`src/rtl/counter_scan_multi.sv`:
```
// Up/down event counter whose register doubles as CHAINS parallel scan chains.
// Adds parallel load, wrap/saturate, terminal count, sticky overflow and scan-group tracking.
module counter_scan_multi #(
  parameter int WIDTH    = 16,
  parameter int CHAINS   = 2,
  parameter int SATURATE = 0
) (
  input  logic              clk,
  input  logic              rst,
  input  logic              enable,
  input  logic              up_dn,
  input  logic              load,
  input  logic [WIDTH-1:0]  load_val,
  input  logic              scan_en,
  input  logic [CHAINS-1:0] scan_in,
  output logic [WIDTH-1:0]  count_out,
  output logic [CHAINS-1:0] scan_out,
  output logic              tc,
  output logic              ovf,
  output logic              shift_done,
  output logic              shift_abort
);

  localparam int L  = WIDTH / CHAINS;
  localparam int CW = (L > 1) ? $clog2(L) : 1;

  typedef enum logic {FUNC, SHIFT} state_t;

  state_t           state, state_nxt;
  logic [CW-1:0]    shift_cnt, shift_cnt_nxt;
  logic             done_nxt, abort_nxt;
  logic [WIDTH-1:0] count_nxt, shifted;
  logic             ovf_nxt;

  // Each chain shifts toward its own MSB; the MSB is the serial output.
  for (genvar k = 0; k < CHAINS; k++) begin : g_chain
    assign shifted[k*L +: L] = {count_out[k*L +: L-1], scan_in[k]};
    assign scan_out[k]       = count_out[k*L + L - 1];
  end

  assign tc = up_dn ? (&count_out) : ~(|count_out);

  // NOTE: every variable gets a default before any branch, so no latch can be inferred.
  always_comb begin
    count_nxt = count_out;
    ovf_nxt   = ovf;
    if (scan_en) begin
      count_nxt = shifted;
    end else if (load) begin
      count_nxt = load_val;
      ovf_nxt   = 1'b0;
    end else if (enable) begin
      if (up_dn) begin
        if (&count_out) begin
          ovf_nxt   = 1'b1;
          count_nxt = (SATURATE != 0) ? count_out : '0;
        end else begin
          count_nxt = count_out + WIDTH'(1);
        end
      end else begin
        if (~|count_out) begin
          ovf_nxt   = 1'b1;
          count_nxt = (SATURATE != 0) ? count_out : '1;
        end else begin
          count_nxt = count_out - WIDTH'(1);
        end
      end
    end
  end

  always_comb begin
    state_nxt     = state;
    shift_cnt_nxt = shift_cnt;
    done_nxt      = 1'b0;
    abort_nxt     = 1'b0;
    case (state)
      FUNC: begin
        if (scan_en) begin
          state_nxt     = SHIFT;
          shift_cnt_nxt = CW'(1);
        end
      end
      SHIFT: begin
        if (scan_en) begin
          if (shift_cnt == CW'(L-1)) begin
            done_nxt      = 1'b1;
            shift_cnt_nxt = '0;
          end else begin
            shift_cnt_nxt = shift_cnt + CW'(1);
          end
        end else begin
          abort_nxt     = (shift_cnt != '0);
          shift_cnt_nxt = '0;
          state_nxt     = FUNC;
        end
      end
      default: begin
        state_nxt     = FUNC;
        shift_cnt_nxt = '0;
      end
    endcase
  end

  // NOTE: sequential state uses non-blocking assignments so all registers sample pre-edge values.
  always_ff @(posedge clk or posedge rst) begin
    if (rst) begin
      state       <= FUNC;
      shift_cnt   <= '0;
      count_out   <= '0;
      ovf         <= 1'b0;
      shift_done  <= 1'b0;
      shift_abort <= 1'b0;
    end else begin
      state       <= state_nxt;
      shift_cnt   <= shift_cnt_nxt;
      count_out   <= count_nxt;
      ovf         <= ovf_nxt;
      shift_done  <= done_nxt;
      shift_abort <= abort_nxt;
    end
  end

endmodule

```
`config.mk`:
```
export PLATFORM = asap7
export DESIGN_NAME = counter_scan_multi
export DESIGN_NICKNAME = d
export VERILOG_FILES = /design/src/rtl/counter_scan_multi.sv
export SDC_FILE = /design/constraint.sdc
export NUM_CORES = 1
export LEC_CHECK = 0
export ABC_AREA = 1
export ABC_CLOCK_PERIOD_IN_PS = 210
export BUFFER_PORTS_ARGS = -buffer_cell BUFx2_ASAP7_75t_R
export CAP_MARGIN = 20
export CORE_MARGIN = 2
export CORE_UTILIZATION = 45
export CORNER = BC
export DETAILED_ROUTE_END_ITERATION = 8
export PLACE_DENSITY = 0.75
export SYNTH_ARGS = -nofsm -noshare
export SYNTH_HDL_FRONTEND = slang
export SYNTH_SLANG_ARGS = --single-unit
export TNS_END_PERCENT = 1
```
`constraint.sdc`:
```
# times in ps, capacitances in fF
create_clock -name clk -period 210 [get_ports clk]
set_clock_uncertainty 15 [all_clocks]
set_input_delay 31.5 -clock clk [delete_from_list [all_inputs] [get_ports clk]]
set_output_delay 31.5 -clock clk [all_outputs]
set_load 5 [all_outputs]
```
* Yosys cells after proc, flatten, opt, wreduce, memory -nomap -nowiden
Index checks and enable logic that the tools add are counted.
** Word-level totals
- Register bits :: 23
- Logic and storage cells :: 44
- Bits of input ports :: 24
- Output and inout port bits :: 22
** Operators by class
- Bitwise logic cells :: 3
- Muxes and demuxes :: 22
- Equal/unequal tests :: 4
- $add $sub $neg :: 3
- Reduce and logical (&&, ||, !) cells :: 6
** Operator list (count)
- $mux W16 :: 6
- $add A16 B1 Y16 const B :: 1
- $reduce_and A16 Y1 :: 1
- $reduce_or A16 Y1 :: 1
- $sub A16 B1 Y16 const B :: 1
- $mux W1 :: 12
- $mux W3 :: 3
- $pmux W3 S2 :: 1
- $reduce_bool A3 Y1 :: 2
- $reduce_and A4 Y1 :: 1
- $add A3 B1 Y3 const B :: 1
- $eq A3 B3 Y1 const B :: 1
- $ne A3 B1 Y1 const B :: 1
- $ne A3 B3 Y1 const B :: 1
- $not A1 Y1 :: 3
- $ne A2 B2 Y1 const B :: 1
- $reduce_bool A2 Y1 :: 1

* Logic depth before layout (Yosys ltp)
Gate-level depths: netlist (run 1).
- Word-level depth :: 6
- Gate-level depth with buffers :: 9
- Mapped depth without buffers :: 8

* Worst setup path after synthesis (run 1)
OpenSTA, ideal clock, no wires.
- Path type :: reg2out
- From :: register count_out[1]
- To :: output port tc
- Required time :: 163.5 ps
- Arrival time :: 166.5 ps
- Slack :: -3.0 ps
- Cell stages (with the launch flop) :: 7
- Path buffers :: 0
- Path through :: DFFASRHQNx1 NOR2x2 NAND2x2 NOR2x2 NAND2x2 NOR2x1 OR2x2
** Between the ends
- Cells in the longest elaborated chain, start to end :: 3
** Ends and longest elaborated chain
- from (decl) :: line 16 : output logic [WIDTH-1:0] count_out,
- from (signal assigned) :: line 116 : count_out <= count_nxt;
- $reduce_or A16 Y1 :: line 41 : assign tc = up_dn ? (&count_out) : ~(|count_out);
- $not A1 Y1 :: line 41
- $mux W1 (*) :: line 41
- to (decl) :: line 18 : output logic tc,
Mark *: on every way between the ends. The rest lies on a longest branch, timed or not.

* Final worst setup path (run 1)
- From :: register count_out[7]
- To :: output port tc
Same word-level chain as after synthesis.

==> impl_metrics.ini, run 1 <==
[layout]
postLayoutCoreUtil_pct = 62.80
design_area_um2 = 48.35
area_growth_pct = 33.07
layout_commonest_cell = BUFx3
nets = 456
final_cell_mix = BUFx3 (59), BUFx2 (55), INVx1 (38), OAI21x1 (38), NOR2x1 (32)
layout-drive-gt1-share_pct = 41.07
finalNonFillerCells = 495
n_antenna_cell = 0

[detailed_routing]
ant_nets = 0
firstDrtPassIters = 3
avgViaCountPerCell = 6.210
drc = 0
drtIter0Drc = 55
wl_per_cell_um = 1.796
wl_um = 889
num_vias = 3074

[timing]
slew_violations = 0
rsz0062_at_grt = true
period_share_pct = 116.6
setup_ws_ps = -34.77
whs_ps = 0.05958
hold_viol_final = 0
fmax_mhz = 4085
tightest_slew_ps = 59.32
setup-violations-final = 13
slew_headroom_pct = 81.46
period_minus_slack_ps = 244.8
fin_setup_tns_ps = -144.8

[critical_path]
reg2reg_slack_ps = -18
worst-path-max-fanout = 4
cp_top_family = simple AND/OR/NAND/NOR gates
crit_chain = NOR2x1 > NAND2x1 > NOR2x2 > NAND2x2 > NOR2x1 > OR2x2 > BUFx6f
crit_required_ps = 164
cp_data_arrival_time_ps = 198
slowest_delay_ps = 59
worst-path-buf-inv = 1
start_kind = flop
cp_slowest_cell = DFFASRHQNx1
path_class = flop to primary output
setup.worst_path.end_class = primary output
cp_common_cell = NOR2x1

[global_routing]
grt_max_degree = 24
grt_overflow = 0
grt_util_all_layers_pct = 6.440
grt_pass1_wl_mm = 1.398
grt_pass1_vias = 2886

[placement]
post_dp_cell_area_um2 = 44.40
place.gp.congestion = 0.6118
dp_cells = 457
numPortBuffers = 45
post-place-ws_ps = -3.227
dp_hpwl_um = 699.4

[floorplan]
dieArea_um2 = 168.6
core_um2 = 76.98
fp.dieH_um = 12.99
die_w_um = 12.99
ios = 46
num_rows = 32
start_util_pct = 47.20

[clock_network]
clockBufferDepth = 2
clk_latency_ps = 39
htreeDepth = 1
cts_tree = built
cts_sinks = 23
clock-root-buffer = BUFx2
cts_buffers = 3
clkTransAtPathRegs_ps = 34

[synth]
yosys.cell_types.count = 33
ys_seq_elements = 23
synth_cells = 305
ys_warn_count = 1
synth_area_per_cell_um2 = 0.1191
netlist_area_um2 = 36.33
synth_top_area_share_pct = 24.00
synthTopCellsByArea = DFFASRHQNx1 (24%), OAI21x1 (12%), NOR2x1 (7.7%)
synth_largest_area_cell = DFFASRHQNx1
async_reset_ff_share_pct = 100.0
synth-seq-area-share_pct = 24.00
synthFlopType = DFFASRHQNx1

[min_path]
worstHoldPathType = input port to flop

[power]
total_leakage_power_nw = 26.79
power_density_mw_per_mm2 = 14870
ir_drop_mv = 5.303
p_total_mw = 0.7188

[run_status]
status = complete, but fails checks
failed_checks = negative setup slack

[run]
cap_violations = 0
-- sequential cells by signal, indices dropped and copies added (netlist names) --
signal,cells
shift_done,1
ovf,1
count_out,16
state,1
shift_abort,1
shift_cnt,3
-- repair_timing --
action	CTS	global route
endpoints found under the setup margin	13	22
hold buffers	13	2
setup buffers	15	4
cloned	0	0
pin swaps	15	6
gates resized for setup	18	13
hold endpoints to repair	35	2
-- cells by family (layout without fill, tap and decap cells) --
logic type,count (synthesis),count (layout),share of synthesized area (%)
AOI/OAI and AO/OA,96,96,30.62
xor gates and xnor gates,3,3,1.324
buffers and inverters,73,177,12.36
DFF,23,23,24.00
other,1,23,0.1204
and+or+nand+nor,109,109,31.58
-- routing by layer --
metal,wire (um),share of wire [%],vias to the layer above,track usage (%)
M1,-,-,1215,-
M2,313,35,1631,14.00
M3,447,50,197,13.80
M4,101,11,31,1.761
M5,27,3.0,0,1.463
M6,0,0,0,0
M7,0,0,-,0
-- final timing paths --
kind,cells after the start,startpoint,end
worst max-delay path,7,count_out[7]$_DFFE_PP0P_,tc
worst min-delay path,4,load_val[8],count_out[8]$_DFFE_PP0P_
worst max register to register,9,count_out[1]$_DFFE_PP0P_,count_out[5]$_DFFE_PP0P_
worst min register to register,1,ovf$_DFFE_PP0P_,ovf$_DFFE_PP0P_
max in group asynchronous,4,rst,count_out[14]$_DFFE_PP0P_
min in group asynchronous,4,rst,count_out[3]$_DFFE_PP0P_
-- synthesized netlist by cell type, types with 4 or more instances --
library cell and instances:
AO21x1 17, AOI22x1 12, NOR2x1 32, AOI21x1 19, NAND2x2 11, NAND2x1 27
DFFASRHQNx1 23, AND4x1 5, AND2x2 9, BUFx3 5, INVx1 43, NAND3x1 9
OA21x2 4, OAI21x1 38, NOR2x2 8, AND3x1 4, BUFx2 11
-- power breakdown --
part,switching (mW),total [mW],internal [mW]
sequential,0.0312,0.183,0.152
clock,0.0578,0.110,0.0521
combinational,0.240,0.426,0.185
-- worst reg2reg max path, delay by kind of cell, from the launching register on --
kind                      cells  stage delay (ps)
DFF                           1               61
xor gates and xnor gates      1               28
buffers and inverters         2               30
and+or+nand+nor               4               59
AOI/OAI and AO/OA             2               24
-- final cells by class --
| cell class | count | area [um^2] |
|---|---|---|
| fill | 433 | 28.64 |
| multi-input combinational | 208 | 23.20 |
| timing repair buffer | 123 | 10.64 |
| sequential | 23 | 8.719 |
| inverter | 50 | 2.464 |
| tap | 64 | 1.866 |
| tie | 23 | 1.006 |
| clock buffer | 4 | 0.4520 |
No activity file was read; power rests on OpenSTA's default activity.
==> run 2: changes to the inputs <==
--- a/config.mk
+++ b/config.mk
@@ -9,11 +9,13 @@
 export ABC_CLOCK_PERIOD_IN_PS = 210
 export BUFFER_PORTS_ARGS = -buffer_cell BUFx2_ASAP7_75t_R
 export CAP_MARGIN = 20
+export CELL_PAD_IN_SITES_DETAIL_PLACEMENT = 0
+export CELL_PAD_IN_SITES_GLOBAL_PLACEMENT = 1
 export CORE_MARGIN = 2
-export CORE_UTILIZATION = 45
+export CORE_UTILIZATION = 40
 export CORNER = BC
 export DETAILED_ROUTE_END_ITERATION = 8
-export PLACE_DENSITY = 0.75
+export PLACE_DENSITY = 0.83
 export SYNTH_ARGS = -nofsm -noshare
 export SYNTH_HDL_FRONTEND = slang
 export SYNTH_SLANG_ARGS = --single-unit
==> run 2 against run 1 <==
The flow still finishes with violations (negative setup slack); total power decreased by 0.42%; critical path depth unchanged; sequential share of layout area about the same; worst hold slack improved by 0.26 ps; critical path type unchanged; critical endpoint unchanged; largest cell class unchanged.
==> impl_metrics.ini, run 2 (synthesis gave the netlist of run 1 again) <==
[floorplan]
core_um2 = 86.75
die_w_um = 13.53
fp.dieH_um = 13.53
dieArea_um2 = 183.1
start_util_pct = 41.88
ios = 46
num_rows = 34

[critical_path]
crit_required_ps = 164
reg2reg_from = count_out[7]$_DFFE_PP0P_
setup.worst_path.end_class = primary output
r2r-end = count_out[9]$_DFFE_PP0P_
crit_path_start = count_out[7]$_DFFE_PP0P_
start_kind = flop
reg2reg_slack_ps = -20
cp_data_arrival_time_ps = 199
worst-path-max-fanout = 3
path_class = flop to primary output
reg2regPathDepth = 11

[global_routing]
grt_overflow = 0
grt_util_all_layers_pct = 6.183
grt_pass1_wl_mm = 1.477
grt_max_degree = 24
grt_pass1_vias = 2974

[timing]
setup-violations-final = 12
period_minus_slack_ps = 245.3
slew_violations = 0
period_share_pct = 116.8
hold_viol_final = 0
fin_setup_tns_ps = -141.8
setup_ws_ps = -35.28
rsz0062_at_grt = true
slew_headroom_pct = 81.61
tightest_slew_ps = 58.85
fmax_mhz = 4077

[run]
cap_violations = 0

[power]
total_leakage_power_nw = 26.82
swShare_pct = 45.72
switchingPower_mw = 0.3272
ir_drop_mv = 3.992
power_frac_comb_pct = 59.4
internal-power_mw = 0.3885
pwr-share-clk_pct = 15.1
p_seq_share_pct = 25.6
power_density_mw_per_mm2 = 14780

[min_path]
whs_endpoint = state$_DFF_PP0_
worstHoldPathType = input port to flop
min_from = scan_en
hold_depth = 2

[layout]
postLayoutCoreUtil_pct = 55.83
final_cell_mix = BUFx3 (66), BUFx2 (53), INVx1 (38), OAI21x1 (38), NOR2x1 (32)
layout-drive-gt1-share_pct = 41.44
top_regs = count_out x16, shift_cnt x3
num-fill-cells = 515
largest_reg_flops = 16
design_area_um2 = 48.43
nets = 457
area_growth_pct = 33.31
finalNonFillerCells = 500
largest_register = count_out
layout_commonest_cell = BUFx3
n_antenna_cell = 0

[clock_network]
clock-root-buffer = BUFx2
clk_latency_ps = 37
cts_sinks = 23
htreeDepth = 1
cts_tree = built
clockBufferDepth = 2
clkTransAtPathRegs_ps = 32
cts_buffers = 3

[detailed_routing]
ant_nets = 0
firstDrtPassIters = 4
wl_um = 903
avgViaCountPerCell = 6.012
wl_per_cell_um = 1.806
drc = 0
drtIter0Drc = 67
num_vias = 3006

[placement]
dp_hpwl_um = 720.1
numPortBuffers = 45
place.gp.congestion = 0.5760
post_dp_cell_area_um2 = 45.07
post-place-ws_ps = -3.276
dp_cells = 468

[run_status]
status = complete, but fails checks
failed_checks = negative setup slack
==> run 2: how the worst max path moves through the flow <==
stage                     slack (ps)  endpoint  cells after the start
after global routing             -42        tc                      8
after global placement          -0.8        tc                      7
after CTS                        -34        tc                      7
final                            -35        tc                      7
after floorplan                 -0.3        tc                      6
after detailed placement          -3        tc                      7
==> run 2: area by class of cell <==
class,instances,area [um^2],area share (%)
Tie cell,23,1.006,2.077
Tap cell,68,1.983,4.094
Inverter,50,2.435,5.027
Clock buffer,4,0.4520,0.9332
Timing Repair Buffer,124,10.59,21.85
Sequential cell,23,8.719,18.00
Multi-Input combinational cell,208,23.26,48.01
==> run 2: per-stage QoR <==
step                power, mW  hold slack [ps]
floorplan              0.4783            6.528
global placement       0.5728            25.27
detailed placement     0.5758            25.86
CTS                    0.7109           0.4834
global route           0.7430           0.2981
finish                 0.7158           0.3245
==> run 2: worst max-delay path, cell delays in order (launching register included) <==
cell	delay [ps]
DFFASRHQNx1	57
NOR2x1	20
NAND2x2	14
NOR2x2	12
NAND2x2	12
NOR2x1	10
OR2x2	18
BUFx6f	14
==> run 2: power groups by stage <==
stage	Combinational (mW)	Clock, mW	Sequential [mW]
after floorplan	0.307	0	0.172
after global placement	0.382	0	0.191
after detailed placement	0.385	0	0.191
after CTS	0.418	0.110	0.183
after global routing	0.444	0.114	0.185
final	0.425	0.108	0.183
==> run 2: timing repair <==
item | CTS | global route
resized for setup | 13 | 13
endpoints found under the setup margin | 10 | 22
pin swaps | 13 | 3
endpoints found under the hold margin | 36 | 1
setup buffers | 12 | 1
hold buffers | 14 | 1
==> run 2: routing by layer <==
metal	vias to the layer above	track usage, %	routed length, um
M1	1217	-	-
M4	25	1.966	90
M3	163	12.86	440
M5	0	1.118	22
M6	0	0	0
M2	1601	13.86	350
M7	-	0	0
==> run 3: changes to the inputs <==
--- a/config.mk
+++ b/config.mk
@@ -6,16 +6,16 @@
 export NUM_CORES = 1
 export LEC_CHECK = 0
 export ABC_AREA = 1
-export ABC_CLOCK_PERIOD_IN_PS = 210
+export ABC_CLOCK_PERIOD_IN_PS = 235
 export BUFFER_PORTS_ARGS = -buffer_cell BUFx2_ASAP7_75t_R
 export CAP_MARGIN = 20
 export CELL_PAD_IN_SITES_DETAIL_PLACEMENT = 0
 export CELL_PAD_IN_SITES_GLOBAL_PLACEMENT = 1
 export CORE_MARGIN = 2
-export CORE_UTILIZATION = 40
+export CORE_UTILIZATION = 45
 export CORNER = BC
 export DETAILED_ROUTE_END_ITERATION = 8
-export PLACE_DENSITY = 0.83
+export PLACE_DENSITY = 0.88
 export SYNTH_ARGS = -nofsm -noshare
 export SYNTH_HDL_FRONTEND = slang
 export SYNTH_SLANG_ARGS = --single-unit
==> constraint.sdc (replaced) <==
# times in ps, capacitances in fF
create_clock -name clk -period 235 [get_ports clk]
set_clock_uncertainty 15 [all_clocks]
set_input_delay 35.25 -clock clk [delete_from_list [all_inputs] [get_ports clk]]
set_output_delay 35.25 -clock clk [all_outputs]
set_load 5 [all_outputs]
==> run 3 against run 2 <==
The run still ends with negative setup slack unresolved; design area decreased by 4.3%; sequential cell count unchanged; critical path depth did not move; critical path type unchanged; critical endpoint unchanged; largest cell class unchanged.
==> impl_metrics.ini, run 3 (synthesis gave the netlist of run 1 again) <==
[floorplan]
start_util_pct = 47.20
fp.dieH_um = 12.99
dieArea_um2 = 168.6
core_um2 = 76.98
die_w_um = 12.99
ios = 46
num_rows = 32

[layout]
layout-drive-gt1-share_pct = 37.74
nets = 441
largest_register = count_out
layout_commonest_cell = BUFx2
num-fill-cells = 432
largest_reg_flops = 16
top_regs = count_out x16, shift_cnt x3
area_growth_pct = 27.61
final_cell_mix = BUFx2 (59), BUFx3 (49), INVx1 (42)
n_antenna_cell = 0

[power]
ir_drop_mv = 4.458
total_leakage_power_nw = 24.98
p_total_mw = 0.6168
power_density_mw_per_mm2 = 13300

[critical_path]
cp_slowest_cell = DFFASRHQNx1
crit_required_ps = 185
crit_path_end = tc
reg2regPathDepth = 8
reg2reg_from = count_out[0]$_DFFE_PP0P_
path_depth = 7
cp_top_family = simple AND/OR/NAND/NOR gates
worst-path-max-fanout = 4
slowest_delay_ps = 62
worst-path-buf-inv = 2
start_kind = flop
setup.worst_path.end_class = primary output
crit_path_start = count_out[7]$_DFFE_PP0P_
reg2reg_slack_ps = 9
cp_data_arrival_time_ps = 201
r2r-end = count_out[5]$_DFFE_PP0P_
path_class = flop to primary output
crit_chain = NAND2x1 > NOR2x2 > NAND2x2 > INVx1 > AND4x1 > OR2x2 > BUFx6f

[detailed_routing]
wl_per_cell_um = 1.848
drc = 0
firstDrtPassIters = 4
wl_m2_um = 320
ant_nets = 0
drtIter0Drc = 39
wl_m3_um = 431
avgViaCountPerCell = 6.273
routed.top_layer = M5
route.m4.wl_um = 112
num_vias = 3011
wl_um = 887

[timing]
tightest_slew_ps = 159.3
fmax_mhz = 3975
rsz0062_at_grt = true
fin_setup_tns_ps = -16.55
hold_viol_final = 0
setup_ws_ps = -16.55
slew_headroom_pct = 50.21
period_minus_slack_ps = 251.5
period_share_pct = 107.0
setup-violations-final = 1
slew_violations = 0

[clock_network]
cts_sinks = 23
clockBufferDepth = 2
clk_latency_ps = 38
clock-root-buffer = BUFx2
htreeDepth = 1
cts_buffers = 3
clkTransAtPathRegs_ps = 34
cts_tree = built

[run]
cap_violations = 0

[global_routing]
grt_pass1_vias = 2786
grt_pass1_wl_mm = 1.388
grt_overflow = 0
grt_max_degree = 24
grt_util_all_layers_pct = 6.304

[min_path]
worstHoldPathType = input port to flop

[run_status]
status = complete, but fails checks
failed_checks = negative setup slack

[placement]
numPortBuffers = 45
dp_hpwl_um = 692
place.gp.congestion = 0.5952
-- run 3: cell types whose count changed in the layout (fill, tap and decap cells not counted) --
cell / before / now
BUFx3: 66 / 49
BUFx2: 53 / 59
BUFx6f: 8 / 3
INVx1: 38 / 42
INVx2: 8 / 4
NAND2x1: 24 / 26
NAND2x2: 14 / 12
-- run 3: timing repair --
| item | in CTS | in global routing |
|---|---|---|
| endpoints found under the hold margin | 12 | 0 |
| setup buffers | 15 | 12 |
| pin swaps | 8 | 12 |
| hold buffers | 12 | 0 |
| resized for setup | 3 | 2 |
| setup endpoints to repair | 1 | 1 |
-- run 3: how the worst min path moves through the flow --
stage	start	end	slack, ps	depth (start not counted)
floorplan	scan_en	state$_DFF_PP0_	10	0
global route	load_val[9]	count_out[9]$_DFFE_PP0P_	3	4
finish	load_val[9]	count_out[9]$_DFFE_PP0P_	3	4
CTS	load_val[9]	count_out[9]$_DFFE_PP0P_	2	4
global placement	ovf$_DFFE_PP0P_	ovf$_DFFE_PP0P_	25	1
detailed placement	ovf$_DFFE_PP0P_	ovf$_DFFE_PP0P_	25	1
-- run 3: area by class of cell --
| cell class | count | area (um^2) | share of cell area, % |
|---|---|---|---|
| multi-input combinational | 208 | 23.14 | 49.91 |
| tie | 23 | 1.006 | 2.170 |
| tap | 64 | 1.866 | 4.025 |
| sequential | 23 | 8.719 | 18.81 |
| inverter | 50 | 2.377 | 5.126 |
| timing repair buffer | 108 | 8.806 | 18.99 |
| clock buffer | 4 | 0.4520 | 0.9748 |
-- run 3: metrics by stage --
step           cells  utilization, %  instance area, um^2  hold slack [ps]  setup WS [ps]
2_1_floorplan    327               -                37.30            10.28          18.23
3_3_place_gp     437           55.17                42.47            24.98          14.65
3_5_place_dp     437           55.17                42.47            25.10          13.84
4_1_cts          468           58.77                45.24            2.361         -19.37
5_1_grt          480           60.23                46.36            2.530         -22.72
6_report         480           60.23                46.36            3.473         -16.55
-- run 3: report_power, final --
group	internal (mW)	switching, mW
clock network	0.0466	0.0519
logic	0.145	0.215
registers	0.136	0.0231
-- run 3: routing by layer --
metal | GRT usage, % | vias up
M7 | 0 | -
M1 | - | 1185
M3 | 12.68 | 178
M4 | 1.690 | 25
M6 | 0 | 0
M2 | 14.89 | 1623
M5 | 1.219 | 0
-- run 3: worst register-to-register path, stage by stage, from the launching register on --
cell         delay [ps]
DFFASRHQNx1          61
NAND2x2              21
NOR2x2               13
BUFx3                21
AOI21x1              18
NOR2x1               19
XOR2x2               28
NOR2x1                8
OAI21x1              12
